==> src/rtl/toggle_stream_decoder.sv <==
`default_nettype none
// ============================================================================
// Module   : toggle_stream_decoder
// Brief    : Decodes a toggle-encoded serial line, hunts for a sync word,
//            assembles a data byte plus even-parity bit, and hands the byte
//            off through a valid/ready holding register.
// Revision : 1.0 - initial release
// ============================================================================
module toggle_stream_decoder #(
    parameter logic [7:0] SYNC_WORD = 8'h7E
) (
    input  logic       clk,
    input  logic       rst,
    input  logic       sample_en,
    input  logic       line_in,
    input  logic       data_ready,
    input  logic       overrun_clr,
    output logic [7:0] data_out,
    output logic       data_valid,
    output logic       parity_err,
    output logic       overrun,
    output logic [7:0] frame_cnt
);

    localparam logic [1:0] S_HUNT   = 2'd0;
    localparam logic [1:0] S_DATA   = 2'd1;
    localparam logic [1:0] S_PARITY = 2'd2;

    logic [1:0] r_state;
    logic       r_prev_line;
    logic [7:0] r_hunt_sr;
    logic [7:0] r_data_sr;
    logic [2:0] r_bit_cnt;
    logic [7:0] r_data_out;
    logic       r_data_valid;
    logic       r_parity_err;
    logic       r_overrun;
    logic [7:0] r_frame_cnt;

    logic [1:0] w_state_nxt;
    logic       w_prev_line_nxt;
    logic [7:0] w_hunt_sr_nxt;
    logic [7:0] w_data_sr_nxt;
    logic [2:0] w_bit_cnt_nxt;
    logic [7:0] w_data_out_nxt;
    logic       w_data_valid_nxt;
    logic       w_parity_err_nxt;
    logic       w_overrun_nxt;
    logic [7:0] w_frame_cnt_nxt;
    logic       w_d;
    logic       w_complete;
    logic       w_parity_bad;

    assign w_d          = line_in ^ r_prev_line;
    assign w_parity_bad = (^r_data_sr) ^ w_d;

    always_comb begin
        w_state_nxt      = r_state;
        w_prev_line_nxt  = r_prev_line;
        w_hunt_sr_nxt    = r_hunt_sr;
        w_data_sr_nxt    = r_data_sr;
        w_bit_cnt_nxt    = r_bit_cnt;
        w_data_out_nxt   = r_data_out;
        w_data_valid_nxt = r_data_valid;
        w_parity_err_nxt = r_parity_err;
        w_overrun_nxt    = r_overrun;
        w_frame_cnt_nxt  = r_frame_cnt;
        w_complete       = 1'b0;

        if (sample_en) begin
            w_prev_line_nxt = line_in;
            case (r_state)
                S_HUNT: begin
                    w_hunt_sr_nxt = {r_hunt_sr[6:0], w_d};
                    if (w_hunt_sr_nxt == SYNC_WORD) begin
                        w_state_nxt   = S_DATA;
                        w_bit_cnt_nxt = 3'd0;
                    end
                end
                S_DATA: begin
                    w_data_sr_nxt[r_bit_cnt] = w_d;
                    w_bit_cnt_nxt            = r_bit_cnt + 3'd1;
                    if (r_bit_cnt == 3'd7) begin
                        w_state_nxt = S_PARITY;
                    end
                end
                S_PARITY: begin
                    w_complete    = 1'b1;
                    w_state_nxt   = S_HUNT;
                    w_hunt_sr_nxt = 8'h00;
                end
                default: w_state_nxt = S_HUNT;
            endcase
        end

        // A consume and a fresh load in the same cycle keep data_valid high.
        if (w_complete) begin
            w_frame_cnt_nxt = r_frame_cnt + 8'd1;
            if (!r_data_valid || data_ready) begin
                w_data_out_nxt   = r_data_sr;
                w_parity_err_nxt = w_parity_bad;
                w_data_valid_nxt = 1'b1;
            end else begin
                w_overrun_nxt = 1'b1;
            end
        end else if (r_data_valid && data_ready) begin
            w_data_valid_nxt = 1'b0;
        end

        if (overrun_clr && !(w_complete && r_data_valid && !data_ready)) begin
            w_overrun_nxt = 1'b0;
        end
    end

    always_ff @(posedge clk) begin
        if (rst) begin
            r_state      <= S_HUNT;
            r_prev_line  <= 1'b0;
            r_hunt_sr    <= 8'h00;
            r_data_sr    <= 8'h00;
            r_bit_cnt    <= 3'd0;
            r_data_out   <= 8'h00;
            r_data_valid <= 1'b0;
            r_parity_err <= 1'b0;
            r_overrun    <= 1'b0;
            r_frame_cnt  <= 8'h00;
        end else begin
            r_state      <= w_state_nxt;
            r_prev_line  <= w_prev_line_nxt;
            r_hunt_sr    <= w_hunt_sr_nxt;
            r_data_sr    <= w_data_sr_nxt;
            r_bit_cnt    <= w_bit_cnt_nxt;
            r_data_out   <= w_data_out_nxt;
            r_data_valid <= w_data_valid_nxt;
            r_parity_err <= w_parity_err_nxt;
            r_overrun    <= w_overrun_nxt;
            r_frame_cnt  <= w_frame_cnt_nxt;
        end
    end

    assign data_out   = r_data_out;
    assign data_valid = r_data_valid;
    assign parity_err = r_parity_err;
    assign overrun    = r_overrun;
    assign frame_cnt  = r_frame_cnt;

endmodule
`default_nettype wire

==> config.mk <==
export PLATFORM = ihp-sg13g2
export DESIGN_NAME = toggle_stream_decoder
export DESIGN_NICKNAME = d
export VERILOG_FILES = /design/src/rtl/toggle_stream_decoder.sv
export SDC_FILE = /design/constraint.sdc
export NUM_CORES = 1
export LEC_CHECK = 0
export ABC_CLOCK_PERIOD_IN_PS = 1200
export BUFFER_PORTS_ARGS = -buffer_cell sg13g2_buf_2
export CAP_MARGIN = 40
export CORE_ASPECT_RATIO = 1.75
export CORE_MARGIN = 20
export CORE_UTILIZATION = 41
export CTS_CLUSTER_DIAMETER = 100
export DETAILED_ROUTE_END_ITERATION = 10
export PLACE_DENSITY = 0.64
export SYNTH_ARGS = -nofsm -noshare
export SYNTH_HDL_FRONTEND = slang
export SYNTH_SLANG_ARGS = --single-unit
==> constraint.sdc <==
create_clock -name clk -period 1.2 [get_ports clk]
set_input_delay 0.12 -clock clk [delete_from_list [all_inputs] [get_ports clk]]
set_output_delay 0.12 -clock clk [all_outputs]
set_load 0.02 [all_outputs]
==> summary by stage, run 1 <==
STA
Timing would allow up to slightly below 1000 MHz. The part of the cycle the worst path needs is ~85%. The max-slew violation total from the final report is 0. Setup violations remaining at the end of the flow were counted as 0. The final hold violation count is 0. For the final routed database, the setup TNS stands at 0 ps. The clock period minus final worst setup slack is 1020 ps.

The minimum setup slack in the final design is around 180 ps. The worst clock skew is 6.89 ps. At the pin with the least slew margin, the transition time is roughly 240 ps. Setup repair after global routing left no endpoint under its margin. The max-fanout violation count is 0. Measured against its own limit, the worst slew margin works out to between 90% and 100%.

Final hold analysis gives a worst-case slack of between 70 and 80 ps.

Global routing
The total routing resource utilization after global routing is under 10%. The via count of the first global-routing pass was roughly 1.5k. The number of antenna violations at the first check in global routing is 0. The total overflow left after global routing is 0. The maximum number of pins on one net before global-route repair is 9.

The first global-routing pass estimated 8960 microns of wire.

Drt
The number of vias in the routed layout is around 1.5k. After the first detailed-routing iteration, the DRC count stood at 31. The routed wirelength normalized by instance count is between 15 and 20 microns. The number of routed nets with antenna violations is 0. The average vias per placed instance is around 5. The length of the first detailed-routing pass in iterations is 4. For this block, wires on Metal2 add up to 3520 microns.

After detailed routing, the Metal4 layer carries about 36 microns of wire. The final routed DRC violation total is 0. Summed over all layers, the routed wires come to 5550 microns. In the detailed route, the total length drawn on Metal3 is 1990 microns.

Synth
Of the total synthesized cell area, the portion taken by AND, OR, NAND and NOR gates is 26.8%. The share of Yosys cell area claimed by the top area cell type is a little over half. Measured against the total synthesized area, the mux share comes to about 1%. By area, the combinational part of the netlist is dominated by simple AND/OR/NAND/NOR gates.

The cell accounting for the most synthesized area is dfrbpq_1. The total number of yosys warnings is 1. The post-synthesis compound-gate area fraction is 6.62%. The mapped netlist covers 3590 sq um. Synthesis inferred 40 register bits. The most used flip-flop cell after synthesis is dfrbpq_1.

The share of the yosys chip area belonging to registers is between 50% and 60%. In this run, distinct cell masters in the synthesized netlist total 28. The count of mapped cells out of synthesis is 210. After synthesis, the most frequently instantiated cells are dfrbpq_1 (40), nand2_1 (28), nor2_1 (24), a21oi_1 (21), nor3_1 (15).

The xor-xnor portion of the synthesized cell area is about 7.3%. The dominant cell by count in the synthesized netlist is dfrbpq_1. The post-synthesis area per instance is ~17 sq um. Yosys attributes the largest share of cell area to dfrbpq_1 (55%), nand2_1 (5.7%), a21oi_1 (5.3%).

Die
The vertical die dimension is ~160 microns. Once the floorplan was initialized, standard cells occupied 42.1% of the core. The flow inserted 0 tap cells.

The x dimension of the die is between 100 and 150 microns. The area of the placeable core is approximately 8500 sq um. The die outline area is about 18000 sq um. Row generation in the floorplan step produced 32 rows. The count of boundary I/O pins is 25.

Placement
OpenSTA, run right after detailed placement, puts the worst setup slack at roughly 130 ps. In this run the cell area measured after placement is between 4000 and 5000 sq um. The HPWL after detailed placement is 4390 microns. At the end of routability-driven placement, the weighted congestion stood at about 0.47.

The count of port buffers added during placement is 24.

Critical path
The startpoint type of the worst setup path is a register. The maximum fanout count along the critical path is 5. For the worst setup path, the data required time is 1300 ps.

The worst setup path is captured at a register. Data arrives at the worst endpoint at ~1100 ps. The worst setup path is of the register to register kind.

Power and ir drop
Summed over all nets, the switching power comes to ~0.33 mW. The share of total power in the clock network is a little under a quarter. VDD sags by at most 6.19 mV. Overall power consumption after layout is estimated at between 2 and 2.5 mW. The sequential share of power is about three quarters. The internal power component is roughly 2.1 mW. Combinational cells account for under 10% of the total power. The static leakage is 282 nW.

For this design the ratio of total power to cell area is 574 nW/um^2. The fraction of power spent switching nets is a little over an eighth.

Finish
The signed area change from the synthesized netlist to the final layout is 18.2%. The post-route netlist has between 10% and 20% of its cells at a drive strength greater than 1. The final net count is between 200 and 300. The number of diodes added for antenna fixing is 0.

The final non-filler cell area is 4250 sq um.

Hold path
The worst hold-check path type is input pin to register.

Outcome
The flow ran to the end, and the final reports show no timing, DRC or antenna violations.

Clocking
Clock-pin slew was measured on the worst setup and hold paths at approximately 40 ps. The worst-case clock buffer depth is 2. TritonCTS built the clock tree.

The clock insertion delay at the later pin of the skew report is 230 ps. The H-tree generated during clock tree synthesis spans 3 levels. The root buffer cell chosen for the clock tree is buf_4. Buffers inserted during clock tree synthesis total 9.

The number of sinks on the clock net is 40. For this design, the CTS-stage hold fixing added 0 buffers.

Job
The tool flagged a number of max-cap violations equal to 0.
-- critical path: stages, from the launching register on --
cell and delay [ps]:
dfrbpq_1 240, nand3b_1 100, buf_4 100, buf_1 100
nor2_1 110, nand2_1 90, xor2_1 100, nor2_1 50
-- cells by family after synthesis --
family | after synthesis
simple gates | 109
flops | 40
compound gates | 26
xor+xnor | 18
buf+inv | 14
mux | 2
other cells | 1
-- final timing paths --
| kind | cells past startpoint | start | end | slack, ps |
|---|---|---|---|---|
| worst min register to register | 2 | data_out[1] | data_out[1] | 290 |
| worst max-delay path | 7 | r_state[1] | frame_cnt[4] | 180 |
| worst max register to register | 7 | r_state[1] | frame_cnt[4] | 180 |
| worst min-delay path | 3 | line_in | r_prev_line | 80 |
-- repair_timing --
item | in CTS | in global routing
setup buffers | 0 | 1
setup endpoints to repair | 0 | 1
resized for setup | 0 | 0
endpoints found under the hold margin | 0 | 0
-- power groups by stage --
stage               clock (mW)  combinational (mW)  sequential (mW)
floorplan                    0              0.0502             1.83
global route             0.641              0.0780             1.81
detailed placement           0              0.0672             1.83
CTS                      0.580              0.0673             1.81
global placement             0              0.0675             1.83
finish                   0.558              0.0685             1.81
-- cell type report --
type | instances | area [sq um]
fill | 503 | 4290
sequential | 40 | 1960
multi-input combinational | 155 | 1500
timing repair buffer | 41 | 350
tie | 40 | 290
clock buffer | 9 | 131
inverter | 3 | 16.3
-- flip-flops by register name (all words and copies together) (netlist names) --
signal	cells
data_out	8
frame_cnt	8
r_data_sr	8
r_hunt_sr	7
r_bit_cnt	3
r_state	2
data_valid	1
overrun	1
parity_err	1
r_prev_line	1
-- routing by layer --
metal / up-vias / share of wire, % / global-route usage [%]
Metal1: 840 / - / -
Metal2: 604 / 63 / 13.7
Metal3: 8 / 36 / 5.97
Metal4: 0 / 0.65 / 0
Metal5: - / 0 / 0
-- cell usage in the layout, fill, tap and decap left out --
master | synthesis | routed
nand2b_1 | 12 | 12
nand2_1 | 28 | 28
tiehi | 1 | 40
buf_1 | 6 | 15
nor2_1 | 24 | 24
a21oi_1 | 21 | 21
nor2b_1 | 4 | 4
and4_1 | 1 | 1
dfrbpq_1 | 40 | 40
nor2_2 | 1 | 1
inv_1 | 3 | 3
nand3_1 | 4 | 4
xnor2_1 | 10 | 10
xor2_1 | 8 | 8
buf_2 | 3 | 25
mux2_1 | 2 | 2
a22oi_1 | 1 | 1
o21ai_1 | 4 | 4
and2_1 | 6 | 6
nor3_2 | 2 | 2
buf_4 | 1 | 10
nor4_2 | 1 | 1
or2_1 | 1 | 1
nand4_1 | 1 | 1
nor2b_2 | 1 | 1
nand3b_1 | 8 | 8
nor3_1 | 15 | 15
-- stage by stage --
stage / instances / utilization [%]
final: 288 / 49.7
after global placement: 278 / 48.0
after floorplan: 249 / -
after CTS: 287 / 49.6
after detailed placement: 278 / 48.0
after global routing: 288 / 49.7
Note: power is estimated with default switching activity, not from simulation.
==> inputs of run 2 (changes only) <==
--- a/config.mk
+++ b/config.mk
@@ -5,7 +5,8 @@
 export SDC_FILE = /design/constraint.sdc
 export NUM_CORES = 1
 export LEC_CHECK = 0
-export ABC_CLOCK_PERIOD_IN_PS = 1200
+export ABC_AREA = 1
+export ABC_CLOCK_PERIOD_IN_PS = 900
 export BUFFER_PORTS_ARGS = -buffer_cell sg13g2_buf_2
 export CAP_MARGIN = 40
 export CORE_ASPECT_RATIO = 1.75
@@ -13,7 +14,7 @@
 export CORE_UTILIZATION = 41
 export CTS_CLUSTER_DIAMETER = 100
 export DETAILED_ROUTE_END_ITERATION = 10
-export PLACE_DENSITY = 0.64
+export PLACE_DENSITY = 0.66
 export SYNTH_ARGS = -nofsm -noshare
 export SYNTH_HDL_FRONTEND = slang
 export SYNTH_SLANG_ARGS = --single-unit
==> constraint.sdc (replaced) <==
create_clock -name clk -period 0.9 [get_ports clk]
set_input_delay 0.09 -clock clk [delete_from_list [all_inputs] [get_ports clk]]
set_output_delay 0.09 -clock clk [all_outputs]
set_load 0.02 [all_outputs]
==> run 2 against run 1 <==
Against the previous run:
- the run now ends with negative setup slack unresolved
- core utilization increased by 7.8 points
- clock skew decreased by 1.1 ps
- sequential power increased by 33%
- worst setup slack got worse by 300 ps
- count of clock-buffer cells in the layout increased by 6
- hold slack got worse by 44 ps
- register-to-register slack got worse by 300 ps
- sequential share of layout area decreased by 4.0 points
- cell count increased by 20%
- power increased by 39%
- critical endpoint is now data_out[3]
- largest cell class unchanged
==> summary by stage, run 2 <==
Power and ir drop
The static leakage is 234 nW (-17%). The power per unit of standard cell area is 727 nW/um^2 (+27%). The worst voltage drop across the vdd grid is 6.97 mV (+13%). The total power consumption of the routed design is 3.39 mW (+39%).

STA
The minimum setup slack in the final design is -112 ps (-297 ps). The worst clock skew is 5.77 ps (-1.11 ps). The worst hold-check slack is 33.0 ps (-43.5 ps). The max-fanout violation count was 0 (unchanged). The transition time at the pin with the least slew margin was 212 ps (-29.7 ps).

Setup repair after global routing could not meet its margin everywhere. The setup TNS is -1330 ps (-1330 ps). The part of the cycle the worst path needs is 112% (+28 points). The total of endpoints with negative setup slack in the final report is 19 (+19).

The maximum frequency from static timing analysis is 988 MHz (+0.32%). The max-slew violation total from the final report is 0 (unchanged). The clock period minus final worst setup slack is 1010 ps (-3.26 ps). The final hold violation count is 0 (unchanged). The normalized max-slew margin came to 91.6% (+1.2 points).

Job
The number of max-cap violations is 0 (unchanged).

Synth
The count of mapped cells out of synthesis is 216 (+2.9%). Among all flip-flop cells after synthesis, the most frequent one is dfrbpq_1. The commonest cells after synthesis are dfrbpq_1 (40), inv_1 (29), a21oi_1 (28), nor2_1 (28), o21ai_1 (19).

The distinct cell type count after synthesis came to 22 (-21%). The synthesis-stage register bit count was 40 (unchanged). The share of Yosys cell area claimed by the top area cell type was 56.9% (+2.3 points). The post-synthesis area per instance is 16.0 sq um (-6.7%).

The biggest area contributor in the post-synthesis netlist is dfrbpq_1. The synthesized cell area came to 3450 sq um (-4.0%). The dominant cell by count in the synthesized netlist is dfrbpq_1.

The total number of yosys warnings came to 1 (unchanged). The share of the yosys chip area belonging to registers is 56.9% (+2.3 points). Ranked by total cell area, the synthesized netlist is headed by dfrbpq_1 (57%), a21oi_1 (7.4%), nor2_1 (5.9%).

Global routing
The first-pass GRT wire length came to 9710 microns (+8.3%). The total routing resource utilization after global routing is 5.08% (+0.44 points). The via count of the first global-routing pass came to 1618 (+10%). The number of antenna violations at the first check in global routing is 0 (unchanged).

The maximum number of pins on one net before global-route repair is 9 (unchanged). The remaining global-route overflow came to 0 (unchanged).

Critical path
The worst setup path is launched from a register. The flop-to-flop setup slack is -110 ps (-300 ps). The count of cells along the worst register-to-register path is 9 (+2). The worst path arrival time is 1130 ps (about the same).

STA classifies the critical path endpoint as a register. The maximum fanout count along the critical path is 8 (+3). The critical path data required time is 1010 ps (-290 ps).

The critical setup path kind is register to register.

Drt
The DRC marker count from the first detailed-route iteration is 78 (+150%). The length of the first detailed-routing pass in iterations was 4 (unchanged). The number of vias in the routed layout came to 1635 (+13%). The total routed wirelength came to 5960 microns (+7.4%). The routed wirelength normalized by instance count was 17.3 microns (-10%). The average vias per placed instance came to 4.74 (-6.0%). The number of routed nets with antenna violations is 0 (unchanged). The final routed DRC violation total came to 0 (unchanged).

Hold path
The hold-critical path depth came to 2 (-1). The worst hold-check path type is input pin to register.

Finish
The end-of-flow core utilization was 57.5% (+7.8 points). The commonest non-fill, non-tap cell in the layout is buf_1. In the layout the commonest cells are buf_1 (52), tiehi (40), dfrbpq_1 (37), buf_2 (29). The final net count is 347 (+17%). The signed area change from the synthesized netlist to the final layout is 35.3%. The number of diodes added for antenna fixing came to 0 (unchanged).

The number of fill cells came to 470 (-6.6%). The proportion of layout cells with a drive suffix above 1 is 21.7% (+7.9 points). The final non-filler cell area was 4660 sq um (+9.8%).

The post-layout instance count excluding filler cells is 345 (+20%).

Outcome
The final reports fail on negative setup slack. The flow ran to the end, but the final reports show violations.

Clocking
The TritonCTS clock tree is done. The register clock-pin slew on the reported worst setup and hold paths is 40 ps (about the same). The clock insertion delay at the later pin of the skew report is 230 ps (about the same). The total clock buffers created by CTS is 9 (unchanged). The worst-case clock buffer depth was 2 (unchanged). The number of sinks on the clock net is 40 (unchanged). The clock root buffer master is buf_4.

The depth of the CTS H-tree was 3 (unchanged).

Die
The area of the placeable core is 8100 sq um (-5.1%). The starting density of the core is 42.5% (+0.47 points). The count of boundary I/O pins is 25 (unchanged).

The total number of placement rows is 31 (-3.1%). The die outline area was 17600 sq um (-2.8%). The number of well taps is 0 (unchanged). The vertical die dimension is 161 microns (-1.5%). The x dimension of the die came to 109 microns (-1.3%).

Placement
The count of port buffers added during placement is 24 (unchanged). The detailed placer's ending HPWL came to 4530 microns (+3.4%). The number of placed instances, taps included was 319 (+15%). The last weighted congestion value of the routability-driven placer came to 0.475 (+0.55%).

The instance area after placement is 4260 sq um (+3.9%). The setup slack at placement is -171 ps (-305 ps).
## run 2: cell types whose count changed in the layout (fill, tap and decap cells not counted), moves of 11 or more
| cell | change |
|---|---|
| buf_1 | +37 |
| nand2_1 | -16 |
| o21ai_1 | +15 |
| inv_1 | +23 |
| nor3_1 | -11 |
## run 2: cells by family (layout without fill, tap and decap cells)
family / Yosys count / count (layout) / share of synthesized area, %
flip-flops: 40 / 40 / 56.9
XOR/XNOR: 7 / 7 / 2.95
other: 1 / 40 / 0.211
AND/OR/NAND/NOR: 78 / 78 / 18.9
AO/OA/AOI/OAI: 55 / 55 / 14.9
buffers and inverters: 35 / 125 / 6.16
## run 2: metal layers
| metal | GRT usage, % | wire, microns | vias to the layer above |
|---|---|---|---|
| Metal1 | - | - | 957 |
| Metal2 | 15.6 | 3820 | 657 |
| Metal3 | 6.11 | 2010 | 21 |
| Metal4 | 0 | 133 | 0 |
| Metal5 | 0 | 0 | - |
## run 2: path summary, 6_finish.rpt
path	from	end
worst max-delay path	r_state[0]	data_out[3]
worst min-delay path	rst	r_state[1]
worst max register to register	r_state[0]	data_out[3]
worst min register to register	data_out[5]	data_out[5]
## run 2: final cells by class
cell class	count	area, sq um	share of cell area (%)
sequential	40	1970	42.2
inverter	30	174	3.74
multi-input combinational	140	1360	29.2
tie	40	290	6.23
clock buffer	15	174	3.74
timing repair buffer	80	697	14.9
## run 2: timing repair
item                       in CTS  in global routing
gates resized for setup        10                 18
setup endpoints to repair      25                 35
pin swaps                      10                 11
setup buffers                  13                  1
hold buffers                    0                  0
## run 2: power by group
group	switching, mW	total (mW)	internal (mW)
registers	0.00278	2.41	2.41
clock network	0.410	0.851	0.441
logic	0.0833	0.124	0.0412
## run 2: critical path, stage by stage (launching register included)
cell      delay, ps
dfrbpq_2        200
inv_4            30
nand3_1          70
buf_4           100
buf_4            70
inv_2            30
nand2_2         120
buf_8           120
o21ai_1         100
a21oi_1          50
==> inputs of run 3 (changes only) <==
--- a/config.mk
+++ b/config.mk
@@ -14,7 +14,9 @@
 export CORE_UTILIZATION = 41
 export CTS_CLUSTER_DIAMETER = 100
 export DETAILED_ROUTE_END_ITERATION = 10
+export MAX_ROUTING_LAYER = Metal4
 export PLACE_DENSITY = 0.66
+export SKIP_LAST_GASP = 1
 export SYNTH_ARGS = -nofsm -noshare
 export SYNTH_HDL_FRONTEND = slang
 export SYNTH_SLANG_ARGS = --single-unit
==> run 3 against run 2 <==
Against the previous run:
- the flow still finishes with violations (negative setup slack)
- cell count fell by 0.29%
- worst setup slack worse by 2.0 ps
- hold slack better by 6.0 ps
- sequential power about the same
- flip-flop and latch count unchanged
- non-clock buffer count fell by 1
- final area is 0.35% lower
- wire length barely moved
- via count rose by 0.18%
- critical path type unchanged
- highest routed layer unchanged
==> summary by stage, run 3 (synthesis results as in run 2) <==
Drt
The number of vias in the routed layout is 1638 (+0.18%). The total routed wirelength is 5960 microns (about the same). The DRC marker count from the first detailed-route iteration is 71 (-9.0%). The average vias per placed instance came to 4.76 (+0.47%).

The final routed DRC violation total is 0 (unchanged). The routed wirelength normalized by instance count is 17.3 microns (+0.22%). The number of routed nets with antenna violations is 0 (unchanged).

The length of the first detailed-routing pass in iterations is 4 (unchanged).

Clocking
The TritonCTS clock tree is done. The total clock buffers created by CTS was 9 (unchanged). The depth of the CTS H-tree is 3 (unchanged). The clock insertion delay at the later pin of the skew report is 230 ps (about the same). The register clock-pin slew on the reported worst setup and hold paths is 40 ps (about the same). The tree is rooted in a buf_4. The worst-case clock buffer depth is 2 (unchanged). The number of sinks on the clock net was 40 (unchanged). The number of hold-repair buffers added at the cts stage came to 0 (unchanged).

STA
The final hold violation count is 0 (unchanged). The max-fanout violation count is 0 (unchanged). The clock period minus final worst setup slack is 1010 ps (+1.95 ps). The transition time at the pin with the least slew margin is 209 ps (-3.22 ps).

The total of endpoints with negative setup slack in the final report is 19 (unchanged). The minimum setup slack in the final design is -114 ps (-1.95 ps). The max-slew violation total from the final report is 0 (unchanged). The maximum frequency from static timing analysis is 986 MHz (-0.19%). The normalized max-slew margin is 91.7% (+0.13 points). The worst hold-check slack is 38.9 ps (+5.95 ps). The part of the cycle the worst path needs was 113% (+0.22 points).

Setup repair after global routing could not meet its margin everywhere. The worst clock skew is 6.30 ps (+0.522 ps). The setup TNS is -1290 ps (+41.5 ps).

Finish
The number of diodes added for antenna fixing is 0 (unchanged). The signed area change from the synthesized netlist to the final layout is 34.8%. The number of fill cells is 472 (+0.43%).

The proportion of layout cells with a drive suffix above 1 is 20.9% (-0.81 points). The end-of-flow core utilization came to 57.3% (-0.20 points). The final net count was 346 (-0.29%). Leaving out fill and tap cells, the most frequent cells in the layout are buf_1 (52), tiehi (40), dfrbpq_1 (37), buf_2 (28). The final non-filler cell area is 4640 sq um (-0.35%). The post-layout instance count excluding filler cells was 344 (-0.29%).

The commonest non-fill, non-tap cell in the layout is buf_1.

Critical path
The flop-to-flop setup slack is -110 ps (about the same). The critical path data required time is 1010 ps (about the same). Among all stages on the critical path, the largest delay is contributed by dfrbpq_2. The worst register-to-register path ends at data_out[3]. The stage delay of the slowest cell on the critical path came to 200 ps (about the same). In this design, the largest share of critical-path delay is due to buffers and inverters.

The count of cells along the worst register-to-register path is 9 (unchanged). The maximum fanout count along the critical path is 8 (unchanged). Tracing the worst setup path back leads to its startpoint at r_state[0].

STA classifies the critical path startpoint as a register. The reg-to-reg startpoint is r_state[0]. The buffers plus inverters on the worst setup path is 5 (unchanged). The critical setup path kind is register to register.

The worst path arrival time was 1130 ps (about the same). The critical path goes through inv_4 > nand3_1 > buf_4 > buf_4 > inv_2 > nand2_2 > buf_8 > o21ai_1 > a21oi_1. The worst setup path is captured at a register.

The cell occurring most often along the worst timing path is buf_4.

Power and ir drop
The sequential share of power is 71.2% (about the same). The share of total power in the clock network is 25.1% (about the same). The power per unit of standard cell area is 729 nW/um^2 (+0.30%). The net switching power is 0.494 mW (-0.39%). The internal power component is 2.89 mW (about the same).

The power share of the combinational group was 3.7% (about the same). The total power consumption of the routed design is 3.39 mW (about the same). The fraction of power spent switching nets came to 14.6% (-0.049 points). The static leakage is 234 nW (+0.21%). The worst voltage drop across the vdd grid came to 6.85 mV (-1.7%).

Hold path
The path with the worst hold slack has its endpoint at r_state[1]. The hold path startpoint is rst. The hold-critical path depth is 2 (unchanged). The worst hold path belongs to the class input pin to register.

Die
The area of the placeable core is 8100 sq um (unchanged). The number of well taps is 0 (unchanged). The total number of placement rows came to 31 (unchanged). The vertical die dimension is 161 microns (unchanged). The x dimension of the die is 109 microns (unchanged). The count of boundary I/O pins is 25 (unchanged).

The starting density of the core is 42.5% (unchanged). The die outline area is 17600 sq um (unchanged).

Outcome
The run finished, with violations left. The final reports fail on negative setup slack.

Placement
The instance area after placement was 4260 sq um (unchanged). The detailed placer's ending HPWL is 4530 microns (unchanged). The count of port buffers added during placement is 24 (unchanged). The number of placed instances, taps included is 319 (unchanged). The setup slack at placement is -171 ps (unchanged). The last weighted congestion value of the routability-driven placer was 0.583 (+23%).

Global routing
The remaining global-route overflow is 0 (unchanged). The maximum number of pins on one net before global-route repair is 9 (unchanged). The number of antenna violations at the first check in global routing was 0 (unchanged). The first-pass GRT wire length is 9750 microns (+0.37%).

The via count of the first global-routing pass came to 1632 (+0.87%). The total routing resource utilization after global routing was 7.09% (+2.0 points).

Job
The number of max-cap violations is 0 (unchanged).
run 3: changes by cell type in the layout (fill, tap and decap cells not counted), sizes merged:
cell	change
buf	-1
run 3: worst register-to-register path, stage by stage (launching register included):
cell and delay [ps]:
dfrbpq_2 200, inv_4 30, nand3_1 70, buf_4 100
buf_4 70, inv_2 30, nand2_2 120, buf_8 120
o21ai_1 100, a21oi_1 50
run 3: cell type report:
class                           instances  area (sq um)  area share (%)
Multi-Input combinational cell        140          1350            29.1
Sequential cell                        40          1970            42.3
Clock buffer                           15           174            3.75
Tie cell                               40           290            6.25
Inverter                               30           174            3.75
Timing Repair Buffer                   79           688            14.8
run 3: repair_timing:
| item | 4_1_cts | 5_1_grt |
|---|---|---|
| setup endpoints to repair | 25 | 35 |
| setup buffers | 13 | 0 |
| gates resized for setup | 10 | 15 |
| pin swaps | 9 | 9 |
run 3: worst max-delay path by stage:
stage | cells past startpoint | endpoint | slack [ps]
CTS | 9 | frame_cnt[7] | -110
floorplan | 8 | frame_cnt[7] | -110
detailed placement | 8 | frame_cnt[7] | -170
global route | 9 | frame_cnt[7] | -200
global placement | 8 | frame_cnt[7] | -160
finish | 9 | data_out[3] | -110
run 3: power groups by stage:
stage | clock [mW] | combinational, mW | sequential [mW]
CTS | 0.878 | 0.120 | 2.41
finish | 0.848 | 0.126 | 2.41
floorplan | 0 | 0.0678 | 2.44
global placement | 0 | 0.113 | 2.44
detailed placement | 0 | 0.113 | 2.44
global route | 0.942 | 0.143 | 2.41
run 3: routing by layer:
metal | wire length [microns] | global-route usage [%]
Metal2 | 3820 | 15.3
Metal3 | 2040 | 6.23
Metal4 | 91 | 0
Metal5 | 0 | -
